==> config.mk <==
export PLATFORM = ihp-sg13g2
export DESIGN_NAME = pp_bank_sched
export DESIGN_NICKNAME = d
export VERILOG_FILES = /design/src/rtl/pp_pkg.sv /design/src/rtl/pp_wr_chan.sv /design/src/rtl/pp_bank_sched.sv
export SDC_FILE = /design/constraint.sdc
export NUM_CORES = 1
export LEC_CHECK = 0
export BUFFER_PORTS_ARGS = -buffer_cell sg13g2_buf_2
export CELL_PAD_IN_SITES_DETAIL_PLACEMENT = 1
export CELL_PAD_IN_SITES_GLOBAL_PLACEMENT = 1
export CORE_MARGIN = 35
export CORE_UTILIZATION = 42
export DETAILED_ROUTE_END_ITERATION = 8
export PLACE_DENSITY_LB_ADDON = 0.1
export SETUP_SLACK_MARGIN = 0.4
export SLEW_MARGIN = 15
export SYNTH_ARGS = -nofsm -noshare
export SYNTH_HDL_FRONTEND = slang
export SYNTH_HIERARCHICAL = 1
export SYNTH_SLANG_ARGS = --single-unit
==> constraint.sdc <==
create_clock -name clk_i -period 2 [get_ports clk_i]
set_clock_uncertainty 0.1 [all_clocks]
set_input_delay 0.3 -clock clk_i [delete_from_list [all_inputs] [get_ports clk_i]]
set_output_delay 0.3 -clock clk_i [all_outputs]
set_load 0.02 [all_outputs]
==> src/rtl/pp_pkg.sv <==
// Shared types and flattened-port index helpers for the ping-pong bank scheduler.
package pp_pkg;

  typedef enum logic [1:0] {EMPTY, FILLING, FULL, READING} bank_state_t;

  typedef enum logic [1:0] {R_IDLE, R_RUN, R_RELEASE} rd_state_t;

  function automatic int unsigned bank_idx(int unsigned ch, int unsigned bank);
    return ch * 2 + bank;
  endfunction

  function automatic int unsigned addr_lsb(int unsigned ch, int unsigned bank,
                                           int unsigned aw);
    return bank_idx(ch, bank) * aw;
  endfunction

endpackage

==> src/rtl/pp_wr_chan.sv <==
// One channel's writer: owns the channel's two bank states, write bank select,
// write address and slice counter; the shared reader marks banks READING/EMPTY.
module pp_wr_chan
  import pp_pkg::*;
#(
  parameter int DEPTH         = 16,
  parameter int ADDR_WIDTH    = $clog2(DEPTH),
  parameter int TOTAL_MODULES = 4,
  parameter int SLICE_WIDTH   = (TOTAL_MODULES > 1) ? $clog2(TOTAL_MODULES) : 1
) (
  input  logic                    clk_i,
  input  logic                    rst_n_i,
  input  logic                    flush_i,
  input  logic                    in_valid_i,
  output logic                    in_ready_o,
  output logic [SLICE_WIDTH-1:0]  slicing_idx_o,
  output logic [1:0]              wea_o,
  output logic [2*ADDR_WIDTH-1:0] addra_o,
  input  logic                    rd_bank_i,
  input  logic                    rd_start_i,
  input  logic                    rd_release_i,
  output logic [1:0]              bank_full_o
);

  bank_state_t            state_q [2];
  bank_state_t            state_d [2];
  logic                   wr_sel_q, wr_sel_d;
  logic [ADDR_WIDTH-1:0]  wr_addr_q, wr_addr_d;
  logic [SLICE_WIDTH-1:0] slice_q, slice_d;
  logic                   accept;
  logic                   last_beat;

  assign in_ready_o    = (state_q[wr_sel_q] == EMPTY) || (state_q[wr_sel_q] == FILLING);
  assign accept        = in_valid_i && in_ready_o;
  assign last_beat     = (wr_addr_q == ADDR_WIDTH'(DEPTH - 1));
  assign slicing_idx_o = slice_q;
  assign bank_full_o   = {state_q[1] == FULL, state_q[0] == FULL};

  always_comb begin
    wea_o           = '0;
    addra_o         = '0;
    wea_o[wr_sel_q] = accept;
    if (wr_sel_q) addra_o[2*ADDR_WIDTH-1:ADDR_WIDTH] = wr_addr_q;
    else          addra_o[ADDR_WIDTH-1:0]            = wr_addr_q;
  end

  always_comb begin
    state_d   = state_q;
    wr_sel_d  = wr_sel_q;
    wr_addr_d = wr_addr_q;
    slice_d   = slice_q;
    if (accept) begin
      slice_d = (slice_q == SLICE_WIDTH'(TOTAL_MODULES - 1)) ? '0 : slice_q + SLICE_WIDTH'(1);
      if (last_beat) begin
        state_d[wr_sel_q] = FULL;
        wr_addr_d         = '0;
        wr_sel_d          = ~wr_sel_q;
      end else begin
        state_d[wr_sel_q] = FILLING;
        wr_addr_d         = wr_addr_q + ADDR_WIDTH'(1);
      end
    end
    // Reader transitions only ever hit FULL/READING banks, never the write bank.
    if (rd_start_i)   state_d[rd_bank_i] = READING;
    if (rd_release_i) state_d[rd_bank_i] = EMPTY;
    if (flush_i) begin
      state_d   = '{EMPTY, EMPTY};
      wr_sel_d  = 1'b0;
      wr_addr_d = '0;
      slice_d   = '0;
    end
  end

  always_ff @(posedge clk_i or negedge rst_n_i) begin
    if (!rst_n_i) begin
      state_q   <= '{EMPTY, EMPTY};
      wr_sel_q  <= 1'b0;
      wr_addr_q <= '0;
      slice_q   <= '0;
    end else begin
      state_q   <= state_d;
      wr_sel_q  <= wr_sel_d;
      wr_addr_q <= wr_addr_d;
      slice_q   <= slice_d;
    end
  end

endmodule

==> src/rtl/pp_bank_sched.sv <==
// Ping-pong bank scheduler: per-channel writers plus one shared reader that
// sweeps a bank RD_PASSES times across all channels before releasing it.
module pp_bank_sched
  import pp_pkg::*;
#(
  parameter int NUM_CH        = 2,
  parameter int DEPTH         = 16,
  parameter int ADDR_WIDTH    = $clog2(DEPTH),
  parameter int TOTAL_MODULES = 4,
  parameter int RD_PASSES     = 1,
  parameter int RD_LATENCY    = 1,
  localparam int SLICE_WIDTH  = (TOTAL_MODULES > 1) ? $clog2(TOTAL_MODULES) : 1
) (
  input  logic                             clk_i,
  input  logic                             rst_n_i,
  input  logic                             flush_i,
  input  logic [NUM_CH-1:0]                in_valid_i,
  output logic [NUM_CH-1:0]                in_ready_o,
  output logic [NUM_CH*SLICE_WIDTH-1:0]    slicing_idx_o,
  output logic [NUM_CH*2-1:0]              wea_o,
  output logic [NUM_CH*2*ADDR_WIDTH-1:0]   addra_o,
  output logic [1:0]                       enb_o,
  output logic [2*ADDR_WIDTH-1:0]          addrb_o,
  input  logic                             rd_step_i,
  output logic                             rd_data_valid_o,
  output logic                             rd_bank_o,
  output logic                             enable_matmul_o,
  output logic [NUM_CH*2-1:0]              bank_full_o
);

  localparam int PASS_WIDTH = (RD_PASSES > 1) ? $clog2(RD_PASSES) : 1;

  rd_state_t             rd_state_q, rd_state_d;
  logic                  rd_bank_q, rd_bank_d;
  logic [ADDR_WIDTH-1:0] rd_addr_q, rd_addr_d;
  logic [PASS_WIDTH-1:0] pass_q, pass_d;
  logic                  rd_start, rd_release, rd_run, all_full;
  logic [NUM_CH-1:0]     sel_full;

  for (genvar g = 0; g < NUM_CH; g++) begin : g_chan
    pp_wr_chan #(
      .DEPTH        (DEPTH),
      .ADDR_WIDTH   (ADDR_WIDTH),
      .TOTAL_MODULES(TOTAL_MODULES),
      .SLICE_WIDTH  (SLICE_WIDTH)
    ) u_chan (
      .clk_i        (clk_i),
      .rst_n_i      (rst_n_i),
      .flush_i      (flush_i),
      .in_valid_i   (in_valid_i[g]),
      .in_ready_o   (in_ready_o[g]),
      .slicing_idx_o(slicing_idx_o[g*SLICE_WIDTH +: SLICE_WIDTH]),
      .wea_o        (wea_o[bank_idx(g, 0) +: 2]),
      .addra_o      (addra_o[addr_lsb(g, 0, ADDR_WIDTH) +: 2*ADDR_WIDTH]),
      .rd_bank_i    (rd_bank_q),
      .rd_start_i   (rd_start),
      .rd_release_i (rd_release),
      .bank_full_o  (bank_full_o[bank_idx(g, 0) +: 2])
    );
  end

  always_comb begin
    sel_full = '0;
    for (int ch = 0; ch < NUM_CH; ch++)
      sel_full[ch] = rd_bank_q ? bank_full_o[bank_idx(ch, 1)] : bank_full_o[bank_idx(ch, 0)];
  end
  assign all_full = &sel_full;

  assign rd_run    = (rd_state_q == R_RUN);
  assign rd_bank_o = rd_bank_q;

  always_comb begin
    rd_state_d      = rd_state_q;
    rd_bank_d       = rd_bank_q;
    rd_addr_d       = rd_addr_q;
    pass_d          = pass_q;
    rd_start        = 1'b0;
    rd_release      = 1'b0;
    enb_o           = '0;
    addrb_o         = '0;
    enable_matmul_o = 1'b0;
    case (rd_state_q)
      R_IDLE: begin
        if (all_full) begin
          rd_state_d = R_RUN;
          rd_addr_d  = '0;
          pass_d     = '0;
          rd_start   = 1'b1;
        end
      end
      R_RUN: begin
        enable_matmul_o  = 1'b1;
        enb_o[rd_bank_q] = 1'b1;
        if (rd_bank_q) addrb_o[2*ADDR_WIDTH-1:ADDR_WIDTH] = rd_addr_q;
        else           addrb_o[ADDR_WIDTH-1:0]            = rd_addr_q;
        if (rd_step_i) begin
          if (rd_addr_q == ADDR_WIDTH'(DEPTH - 1)) begin
            rd_addr_d = '0;
            if (pass_q == PASS_WIDTH'(RD_PASSES - 1)) rd_state_d = R_RELEASE;
            else                                      pass_d     = pass_q + PASS_WIDTH'(1);
          end else begin
            rd_addr_d = rd_addr_q + ADDR_WIDTH'(1);
          end
        end
      end
      R_RELEASE: begin
        rd_release = 1'b1;
        rd_bank_d  = ~rd_bank_q;
        rd_state_d = R_IDLE;
      end
      default: rd_state_d = R_IDLE;
    endcase
    if (flush_i) begin
      rd_state_d = R_IDLE;
      rd_bank_d  = 1'b0;
      rd_addr_d  = '0;
      pass_d     = '0;
      rd_start   = 1'b0;
      rd_release = 1'b0;
    end
  end

  always_ff @(posedge clk_i or negedge rst_n_i) begin
    if (!rst_n_i) begin
      rd_state_q <= R_IDLE;
      rd_bank_q  <= 1'b0;
      rd_addr_q  <= '0;
      pass_q     <= '0;
    end else begin
      rd_state_q <= rd_state_d;
      rd_bank_q  <= rd_bank_d;
      rd_addr_q  <= rd_addr_d;
      pass_q     <= pass_d;
    end
  end

  // enb[rd_bank] is high exactly while in R_RUN, so the valid pipe tracks rd_run.
  if (RD_LATENCY == 0) begin : g_vld_comb
    assign rd_data_valid_o = rd_run;
  end else begin : g_vld_pipe
    logic [RD_LATENCY-1:0] vld_q;
    always_ff @(posedge clk_i or negedge rst_n_i) begin
      if (!rst_n_i)     vld_q <= '0;
      else if (flush_i) vld_q <= '0;
      else              vld_q <= (vld_q << 1) | RD_LATENCY'(rd_run);
    end
    assign rd_data_valid_o = vld_q[RD_LATENCY-1];
  end

endmodule
==> results of run 1 <==
## report_power, final
part / total (mW) / internal [mW] / switching, mW
logic: 0.0653 / 0.0252 / 0.0400
clock network: 0.312 / 0.167 / 0.145
registers: 0.838 / 0.827 / 0.0112
## cell type report
type,count,share of cell area [%]
Sequential cell,30,37.7
Inverter,12,1.68
Timing Repair Buffer,67,14.8
Clock buffer,9,3.35
Multi-Input combinational cell,168,42.3
Clock inverter,2,0.279
## critical path: cells and delay by family (launching register included)
| kind | cells | cell delay [ns] |
|---|---|---|
| buffers and inverters | 1 | 0.15 |
| and+or+nand+nor | 6 | 0.71 |
| DFF | 1 | 0.22 |
| AOI/OAI and AO/OA | 1 | 0.15 |
## metrics by stage
stage / worst slack [ns] / instances / total power [mW] / area [sq um]
2_1_floorplan: 0.408 / 216 / 0.874 / 3260
5_1_grt: 0.408 / 288 / 1.26 / 3900
4_1_cts: 0.530 / 288 / 1.23 / 3900
6_report: 0.536 / 288 / 1.22 / 3900
3_3_place_gp: 0.608 / 277 / 0.912 / 3750
3_5_place_dp: 0.548 / 277 / 0.913 / 3750
## flip-flops by register name, indices dropped and copies added (netlist names)
signal	flops
g_chan.u_chan/state_q	8
g_chan.u_chan/wr_addr_q	8
g_chan.u_chan/slicing_idx_o	4
rd_addr_q	4
g_chan.u_chan/wr_sel_q	2
rd_state_q	2
rd_bank_o	1
rd_data_valid_o	1
## layout by cell type (no fill, tap or decap), types with 2 or more instances in the layout
cell / count
a21o_1: 6
a21oi_1: 24
a221oi_1: 6
and2_1: 21
buf_1: 18
buf_2: 49
buf_4: 9
dfrbpq_1: 30
inv_1: 14
mux2_2: 2
nand2_1: 10
nand2b_1: 8
nand3_1: 5
nand3b_1: 4
nand4_1: 4
nor2_1: 13
nor2b_1: 18
nor3_1: 9
nor4_1: 5
o21ai_1: 17
or3_1: 13
## worst paths after layout
check	slack [ns]	endpoint	cells past startpoint
setup / recovery	0.54	g_chan[1].u_chan/state_q[2]	8
min in group asynchronous	0.18	g_chan[0].u_chan/wr_addr_q[1]	1
setup reg to reg	0.54	g_chan[1].u_chan/state_q[2]	8
hold / removal	0.14	g_chan[0].u_chan/wr_addr_q[3]	2
hold reg to reg	0.22	g_chan[0].u_chan/state_q[0]	2
max in group asynchronous	1.13	g_chan[1].u_chan/state_q[0]	3
## cell families after synthesis
| kind of cell | after synthesis | share of synthesized area [%] |
|---|---|---|
| compound gates | 53 | 16.4 |
| flops | 30 | 45.1 |
| xor+xnor | 1 | 0.445 |
| buf+inv | 18 | 4.45 |
| simple gates | 112 | 32.3 |
| mux | 2 | 1.22 |
## metal layers
metal / up-vias / global-route usage [%]
Metal1: 926 / -
Metal2: 817 / 11.0
Metal4: 0 / 0
Metal3: 14 / 7.00
Metal5: - / 0
==> metrics.cfg, run 1 <==
[route]
drt_iter0_markers = 92
via_count = 1757
vias_per_cell = 6.10
drt_pass1_iterations = 4
wire_per_inst_microns = 27.9
metal3_length_microns = 3600
drt_wl_total_microns = 8020
ant_nets = 0
drc_errors = 0
wl_metal2_microns = 4370
top_layer = Metal4
wl_metal4_microns = 46

[sta]
finalHoldViolCount = 0
fin_crit_ns = 1.46
fin_hold_ws_ns = 0.138
rsz0062_at_grt = false
finalSetupViolCount = 0
clock.fmax_ghz = 0.683
finalMaxSlewViolations = 0
drv_fanout = 0
finalCritPeriodShare_pct = 73.2
maxSlewHeadroom_pct = 86.3
worst_pin_slew_ns = 0.345
tns_ns = 0

[yosys]
synth.distinct_cells = 23
yosys-top-cells-area = dfrbpq_1 (45%), a21oi_1 (6.7%), and2_1 (5.8%)
synth_most_common_cell = dfrbpq_1
synthFlopType = dfrbpq_1
synth_area_sq_mm = 0.00326
yosysWarnings = 5
synth_top_area_share_pct = 45.1
yosysSeqAreaShare_pct = 45.1
yosys.area.top_type = dfrbpq_1
ys_seq_elements = 30
synthTopCellsByCount = dfrbpq_1 (30), a21oi_1 (24), and2_1 (21)
netlist_instances = 216
avgSynthCellArea_sq_um = 15.1
synth_fp_nets = 222

[die]
dieArea_sq_mm = 0.0250
pin_count = 49
die_x_microns = 158
die_h_microns = 158
num_rows = 22
initial_core_util_pct = 44.6
core_sq_mm = 0.00730
nWellTaps = 0

[place]
io_buffers = 48
post-dp-hpwl_microns = 6440
place_congestion = 0.513

[worst_hold_path]
holdCritStartpoint = flush_i
hp-class = input port to flop

[cells_and_area]
area_growth_pct = 19.7
drive_gt1_share_pct = 21.2
fin_nets = 294
fin_util_pct = 53.4
nFillCells = 531
diodes = 0
seqCellArea_sq_mm = 0.00147
multi_input_area_sq_mm = 0.00165

[worst_setup_path]
cp.arrival_ns = 1.46
cp_max_fo = 5
rr_startpoint = g_chan[0].u_chan/state_q[3]
worst-setup-path-type = flop to flop
critPathLaunchType = flop
worstSetupStartpoint = g_chan[0].u_chan/state_q[3]
path_cells = nor2b_1 -> nand3b_1 -> a21o_1 -> nor3_1 -> buf_1 -> nor2b_1 -> nor4_1 -> nor3_1
critPathMaxStageDelay_ns = 0.22
slowest_stage = dfrbpq_1
worstPathRequired_ns = 2.00
endpoint_kind = flop

[cts]
clk_latency_ns = 0.22
cts_tree = done
cts_made_buffers = 9
cts_setup_buffers = 0
clockBufferDepth = 2
cts.sinks = 30
cts_resized = 0
htree_levels = 3
cts.clk_slew.worst_paths_ns = 0.04
cts-root-buf = buf_4
cts_hold_buffers = 0

[global_routing]
antenna_found_initial = 0
grt_pass1_vias = 1856
grt.total_usage_pct = 4.39
grt_max_degree = 9
grt_pass1_wl_microns = 12200
grt_overflow_total = 0

[job]
maxCapViolCount = 0

[power_and_ir_drop]
p_leak_nw = 201
p_per_area_mw_per_mm2 = 312
peakVddDrop_uv = 4070

[run_status]
status = complete, no violations

Note: power is estimated with default switching activity, not from simulation.
==> inputs of run 2 (changes only) <==
--- a/config.mk
+++ b/config.mk
@@ -5,11 +5,12 @@
 export SDC_FILE = /design/constraint.sdc
 export NUM_CORES = 1
 export LEC_CHECK = 0
+export ABC_AREA = 1
 export BUFFER_PORTS_ARGS = -buffer_cell sg13g2_buf_2
 export CELL_PAD_IN_SITES_DETAIL_PLACEMENT = 1
 export CELL_PAD_IN_SITES_GLOBAL_PLACEMENT = 1
 export CORE_MARGIN = 35
-export CORE_UTILIZATION = 42
+export CORE_UTILIZATION = 37
 export DETAILED_ROUTE_END_ITERATION = 8
 export PLACE_DENSITY_LB_ADDON = 0.1
 export SETUP_SLACK_MARGIN = 0.4
==> constraint.sdc (replaced) <==
create_clock -name clk_i -period 1.3 [get_ports clk_i]
set_clock_uncertainty 0.1 [all_clocks]
set_input_delay 0.195 -clock clk_i [delete_from_list [all_inputs] [get_ports clk_i]]
set_output_delay 0.195 -clock clk_i [all_outputs]
set_load 0.02 [all_outputs]
==> metrics.cfg, run 2 <==
[route]
drt_pass1_iterations = 4
drt_wl_total_microns = 10900
ant_nets = 0
drc_errors = 0
drt_iter0_markers = 129
wire_per_inst_microns = 27.2
via_count = 2166
vias_per_cell = 5.40

[die]
initial_core_util_pct = 39.4
core_sq_mm = 0.00867
num_rows = 24
pin_count = 49
dieArea_sq_mm = 0.0276
die_x_microns = 166
die_h_microns = 166
nWellTaps = 0

[worst_setup_path]
reg2reg_slack_ns = 0.11
worstPathRequired_ns = 1.00
worst-setup-path-type = flop to primary output
slowest_stage = dfrbpq_2
worst_r2r_path_depth = 7
critPathLaunchType = flop
critPathMaxStageDelay_ns = 0.20
cp_max_fo = 5
path_common_cell = nor2_2
endpoint_kind = primary output
cp.arrival_ns = 0.90
path_cells = inv_4 -> nor2_2 -> nand2_2 -> nor2_2 -> buf_2

[yosys]
synth_mux_area_share_pct = 0
netlist_instances = 265
yosys-top-cells-area = dfrbpq_1 (43%), nand2_1 (14%), nor2_1 (8.5%)
yosysWarnings = 5
ys_seq_elements = 30
synth_top_area_share_pct = 43.1
synthFlopType = dfrbpq_1
synth_area_sq_mm = 0.00341
synth_most_common_cell = nand2_1
synthTopCellsByCount = nand2_1 (66), nor2_1 (40), inv_1 (37)
synth.distinct_cells = 22
yosys.area.top_type = dfrbpq_1
yosysSeqAreaShare_pct = 43.1
synth-compound-area-share_pct = 7.71
synth_comb_area_leader = simple AND/OR/NAND/NOR gates
synth_xor_area_share_pct = 1.28
avgSynthCellArea_sq_um = 12.9
synth-simple-area-share_pct = 36.8
synth_fp_nets = 271

[global_routing]
antenna_found_initial = 0
grt_max_degree = 9
grt.total_usage_pct = 4.73
grt_pass1_wl_microns = 14600
grt_overflow_total = 0
grt_pass1_vias = 2141

[sta]
finalHoldViolCount = 0
rsz0062_at_grt = true
maxSlewHeadroom_pct = 90.1
finalCritPeriodShare_pct = 91.9
finalSetupViolCount = 0
drv_fanout = 0
fin_crit_ns = 1.20
clock.fmax_ghz = 0.837
finalMaxSlewViolations = 0
worst_pin_slew_ns = 0.248
fin_hold_ws_ns = 0.0957

[place]
post-dp-hpwl_microns = 6780
place_congestion = 0.513
io_buffers = 48

[cells_and_area]
drive_gt1_share_pct = 50.1
reg.largest.list = g_chan.u_chan/state_q (8), g_chan.u_chan/wr_addr_q (8)
area_growth_pct = 64.9
final_common_cell = buf_1
diodes = 0
final_cell_mix = buf_1 (58), buf_8 (44), nand2_1 (42), nand2_2 (32), nor2_2 (29)
fin_nets = 402

[run_status]
status = complete, no violations

[cts]
htree_levels = 3
cts_hold_buffers = 0
cts.sinks = 30
cts_made_buffers = 9
cts_tree = done
cts.clk_slew.worst_paths_ns = 0.04
clockBufferDepth = 2
cts-root-buf = buf_4
clk_latency_ns = 0.23

[power_and_ir_drop]
p_per_area_mw_per_mm2 = 444
total_power_mw = 2.50
peakVddDrop_uv = 3990
p_leak_nw = 199

[job]
maxCapViolCount = 0

[worst_hold_path]
hp-class = input port to async pin

==> run 2: cell types whose count changed after synthesis, sizes merged, moves of 6 or more <==
cell / delta
nand2: +64
and2: -21
nor2b: -15
a21o: -6
or3: -13
nor2: +29
nand3: +12
o21ai: -11
inv: +33
a221oi: -6
==> run 2: final timing paths <==
check | start | end
max reg2reg | g_chan[0].u_chan/state_q[3] | rd_state_q[1]
max in group asynchronous | rst_n_i | g_chan[0].u_chan/wr_addr_q[3]
min in group clk_i | flush_i | rd_bank_o
min | rst_n_i | rd_addr_q[1]
min reg2reg | rd_addr_q[2] | rd_addr_q[2]
max | rd_state_q[0] | addrb_o[0]
==> run 2: routing by layer <==
layer / wire (microns) / global-route usage [%]
Metal4: 299 / 0
Metal2: 6410 / 12.6
Metal5: 0 / 0
Metal3: 4190 / 6.92
==> run 2: timing repair <==
item / 4_1_cts / 5_1_grt
gates resized for setup: 97 / 53
endpoints found under the setup margin: 65 / 70
setup buffers: 40 / 23
pin swaps: 34 / 22
==> run 2: cells by family after synthesis <==
family	count (synthesis)
AOI/OAI and AO/OA	29
xor gates and xnor gates	3
buffers and inverters	49
DFF	30
and+or+nand+nor	154
==> run 2: layout make-up <==
class / instances / area (sq um)
clock inverters: 2 / 10.9
flip-flops and latches: 30 / 1510
fillers: 595 / 3040
repair buffers: 124 / 1810
inverters: 45 / 339
clock buffers: 14 / 167
multi-input cells: 186 / 1790
==> run 2: metrics by stage <==
step	setup TNS [ns]	setup slack, ns	instance area [sq um]	util, %	std cells
CTS	0	0.117	5020	58.0	378
floorplan	0	0.328	3480	-	265
global placement	0	0.114	3920	45.2	322
global route	-0.000461	-0.000461	5630	64.9	401
finish	0	0.105	5630	64.9	401
detailed placement	0	0.0518	3920	45.2	322
==> run 2: worst max-delay path, delay by kind of cell, from the launching register on <==
| kind | cells | cell delay [ns] |
|---|---|---|
| buffers and inverters | 2 | 0.14 |
| flip-flops | 1 | 0.20 |
| AND/OR/NAND/NOR | 3 | 0.33 |
==> run 2: power by group <==
| part | total [mW] | switching (mW) | internal (mW) |
|---|---|---|---|
| Combinational | 0.488 | 0.229 | 0.259 |
| Sequential | 1.45 | 0.0787 | 1.37 |
| Clock | 0.558 | 0.258 | 0.301 |
==> inputs of run 3 (changes only) <==
--- a/config.mk
+++ b/config.mk
@@ -10,11 +10,11 @@
 export CELL_PAD_IN_SITES_DETAIL_PLACEMENT = 1
 export CELL_PAD_IN_SITES_GLOBAL_PLACEMENT = 1
 export CORE_MARGIN = 35
-export CORE_UTILIZATION = 37
+export CORE_UTILIZATION = 41
 export DETAILED_ROUTE_END_ITERATION = 8
 export PLACE_DENSITY_LB_ADDON = 0.1
 export SETUP_SLACK_MARGIN = 0.4
-export SLEW_MARGIN = 15
+export SLEW_MARGIN = 20
 export SYNTH_ARGS = -nofsm -noshare
 export SYNTH_HDL_FRONTEND = slang
 export SYNTH_HIERARCHICAL = 1
==> constraint.sdc (replaced) <==
create_clock -name clk_i -period 1.2 [get_ports clk_i]
set_clock_uncertainty 0.1 [all_clocks]
set_input_delay 0.18 -clock clk_i [delete_from_list [all_inputs] [get_ports clk_i]]
set_output_delay 0.18 -clock clk_i [all_outputs]
set_load 0.02 [all_outputs]
==> metrics.cfg, run 3 (synthesized netlist as in run 2, its figures left out) <==
[route]
drc_errors = 0
wl_metal4_microns = 1180
drt_wl_total_microns = 15200
drt_pass1_iterations = 4
metal3_length_microns = 5460
via_count = 2656
vias_per_cell = 6.28
drt_iter0_markers = 229
wire_per_inst_microns = 36.0
ant_nets = 0
wl_metal2_microns = 8560

[sta]
fin_crit_ns = 1.25
finalCritPeriodShare_pct = 104
maxSlewHeadroom_pct = 89.8
finalSetupViolCount = 16
finalHoldViolCount = 0
drv_fanout = 0
clock.fmax_ghz = 0.800
rsz0062_at_grt = true
finalMaxSlewViolations = 0
worst_pin_slew_ns = 0.255
setup_ws_ns = -0.0502
tns_ns = -0.358

[die]
initial_core_util_pct = 43.2
pin_count = 49
core_sq_mm = 0.00789
die_h_microns = 161
die_x_microns = 161
num_rows = 23
nWellTaps = 0
dieArea_sq_mm = 0.0260

[worst_setup_path]
worst-setup-path-type = flop to flop
critPathLaunchType = flop
slowest_stage = dfrbpq_2
cp.arrival_ns = 1.25
worst-path-buf-inv = 3
endpoint_kind = flop
path_cells = inv_4 -> nor2_2 -> nand3_1 -> buf_1 -> nand3_1 -> nand3_1 -> buf_4 -> nand2_1 -> nand2_1
path_common_cell = nand3_1
worstPathRequired_ns = 1.20
cp_top_family = simple AND/OR/NAND/NOR gates
cp_max_fo = 4
critPathMaxStageDelay_ns = 0.22

[cells_and_area]
drive_gt1_share_pct = 55.6
area_growth_pct = 76.7
nFillCells = 480
final_cell_area_sq_mm = 0.00603
final_common_cell = buf_1
diodes = 0
fin_nets = 427
fin_cells = 423
final_cell_mix = buf_1 (61), buf_8 (56), nand2_2 (42), nand2_1 (32)
fin_util_pct = 76.4
reg.largest.list = g_chan.u_chan/state_q (8), g_chan.u_chan/wr_addr_q (8)

[place]
placed_cells = 324
place_congestion = 0.491
io_buffers = 48
post-dp-hpwl_microns = 6780
place_ws_ns = -0.0348
place_area_sq_mm = 0.00395

[power_and_ir_drop]
p_leak_nw = 133
peakVddDrop_uv = 4820
seq_power_share_pct = 56.3
p_comb_share_pct = 21.9
clkPwrFrac_pct = 21.8
internal_power_mw = 2.09
p_per_area_mw_per_mm2 = 464
swShare_pct = 25.4
p_switching_mw = 0.711

[cts]
cts-root-buf = buf_4
cts.clk_slew.worst_paths_ns = 0.05
htree_levels = 3
cts_tree = done
cts.sinks = 30
cts_made_buffers = 9
cts_hold_buffers = 0
clk_latency_ns = 0.23
clockBufferDepth = 2

[worst_hold_path]
hp-class = input port to async pin

[job]
maxCapViolCount = 0

[global_routing]
grt_overflow_total = 0
grt.total_usage_pct = 6.13
grt_pass1_wl_microns = 17700
grt_pass1_vias = 2286
grt_max_degree = 9
antenna_found_initial = 0

[run_status]
violations = setup timing
status = finished, violations left

## run 3: cell types whose count changed in the layout (fill, tap and decap cells not counted), moves of 3 or more
| cell | delta |
|---|---|
| nand2_1 | -10 |
| dfrbpq_1 | +3 |
| dfrbpq_2 | -3 |
| nand2_2 | +10 |
| inv_4 | +5 |
| buf_1 | +3 |
| inv_2 | -8 |
| a21oi_1 | -8 |
| a21oi_2 | +8 |
| buf_8 | +12 |
| buf_2 | +8 |
| inv_1 | +3 |
## run 3: final timing paths
check                                       startpoint               to  slack [ns]  cells past startpoint
max in group asynchronous                      rst_n_i  rd_data_valid_o        0.64                      2
setup / recovery           g_chan[1].u_chan/state_q[1]     rd_addr_q[1]       -0.05                      9
hold reg to reg                           rd_addr_q[3]     rd_addr_q[3]        0.24                      2
hold / removal                                 rst_n_i     rd_addr_q[3]        0.07                      1
setup reg to reg           g_chan[1].u_chan/state_q[1]     rd_addr_q[1]       -0.05                      9
min in group clk_i                             flush_i        rd_bank_o        0.09                      2
## run 3: layer usage
layer   part of all wire, %  GRT usage (%)  vias to the layer above
Metal4                  7.7         0.0678                        4
Metal2                   56           16.9                     1337
Metal5                 0.30              0                        -
Metal1                    -              -                     1159
Metal3                   36           8.49                      156
## run 3: worst reg2reg max path, stage by stage (launching register included)
cell and delay [ns]:
dfrbpq_2 0.22, inv_4 0.04, nor2_2 0.08, nand3_1 0.14, buf_1 0.11, nand3_1 0.07
nand3_1 0.12, buf_4 0.12, nand2_1 0.05, nand2_1 0.08
## run 3: cell type report
class	count	area (sq um)	share of cell area, %
clock buffer	11	145	2.41
sequential	30	1500	24.9
clock inverter	2	10.9	0.181
inverter	45	352	5.84
multi-input combinational	186	1880	31.2
timing repair buffer	149	2140	35.4
## run 3: repair_timing
| item | 4_1_cts | 5_1_grt |
|---|---|---|
| setup buffers | 62 | 24 |
| pin swaps | 17 | 28 |
| gates resized for setup | 88 | 101 |
| setup endpoints to repair | 70 | 72 |
## run 3: power groups by stage
stage / logic, mW / clock network [mW] / registers [mW]
after floorplan: 0.208 / 0 / 1.54
after global placement: 0.343 / 0 / 1.55
after detailed placement: 0.348 / 0 / 1.55
after CTS: 0.492 / 0.581 / 1.55
after global routing: 0.649 / 0.665 / 1.58
final: 0.613 / 0.612 / 1.58
## run 3: through the flow
step | hold slack [ns] | power (mW)
6_report | 0.0679 | 2.80
5_1_grt | 0.0396 | 2.90
4_1_cts | 0.0645 | 2.62
2_1_floorplan | 0.139 | 1.75
3_3_place_gp | 0.184 | 1.89
3_5_place_dp | 0.184 | 1.90
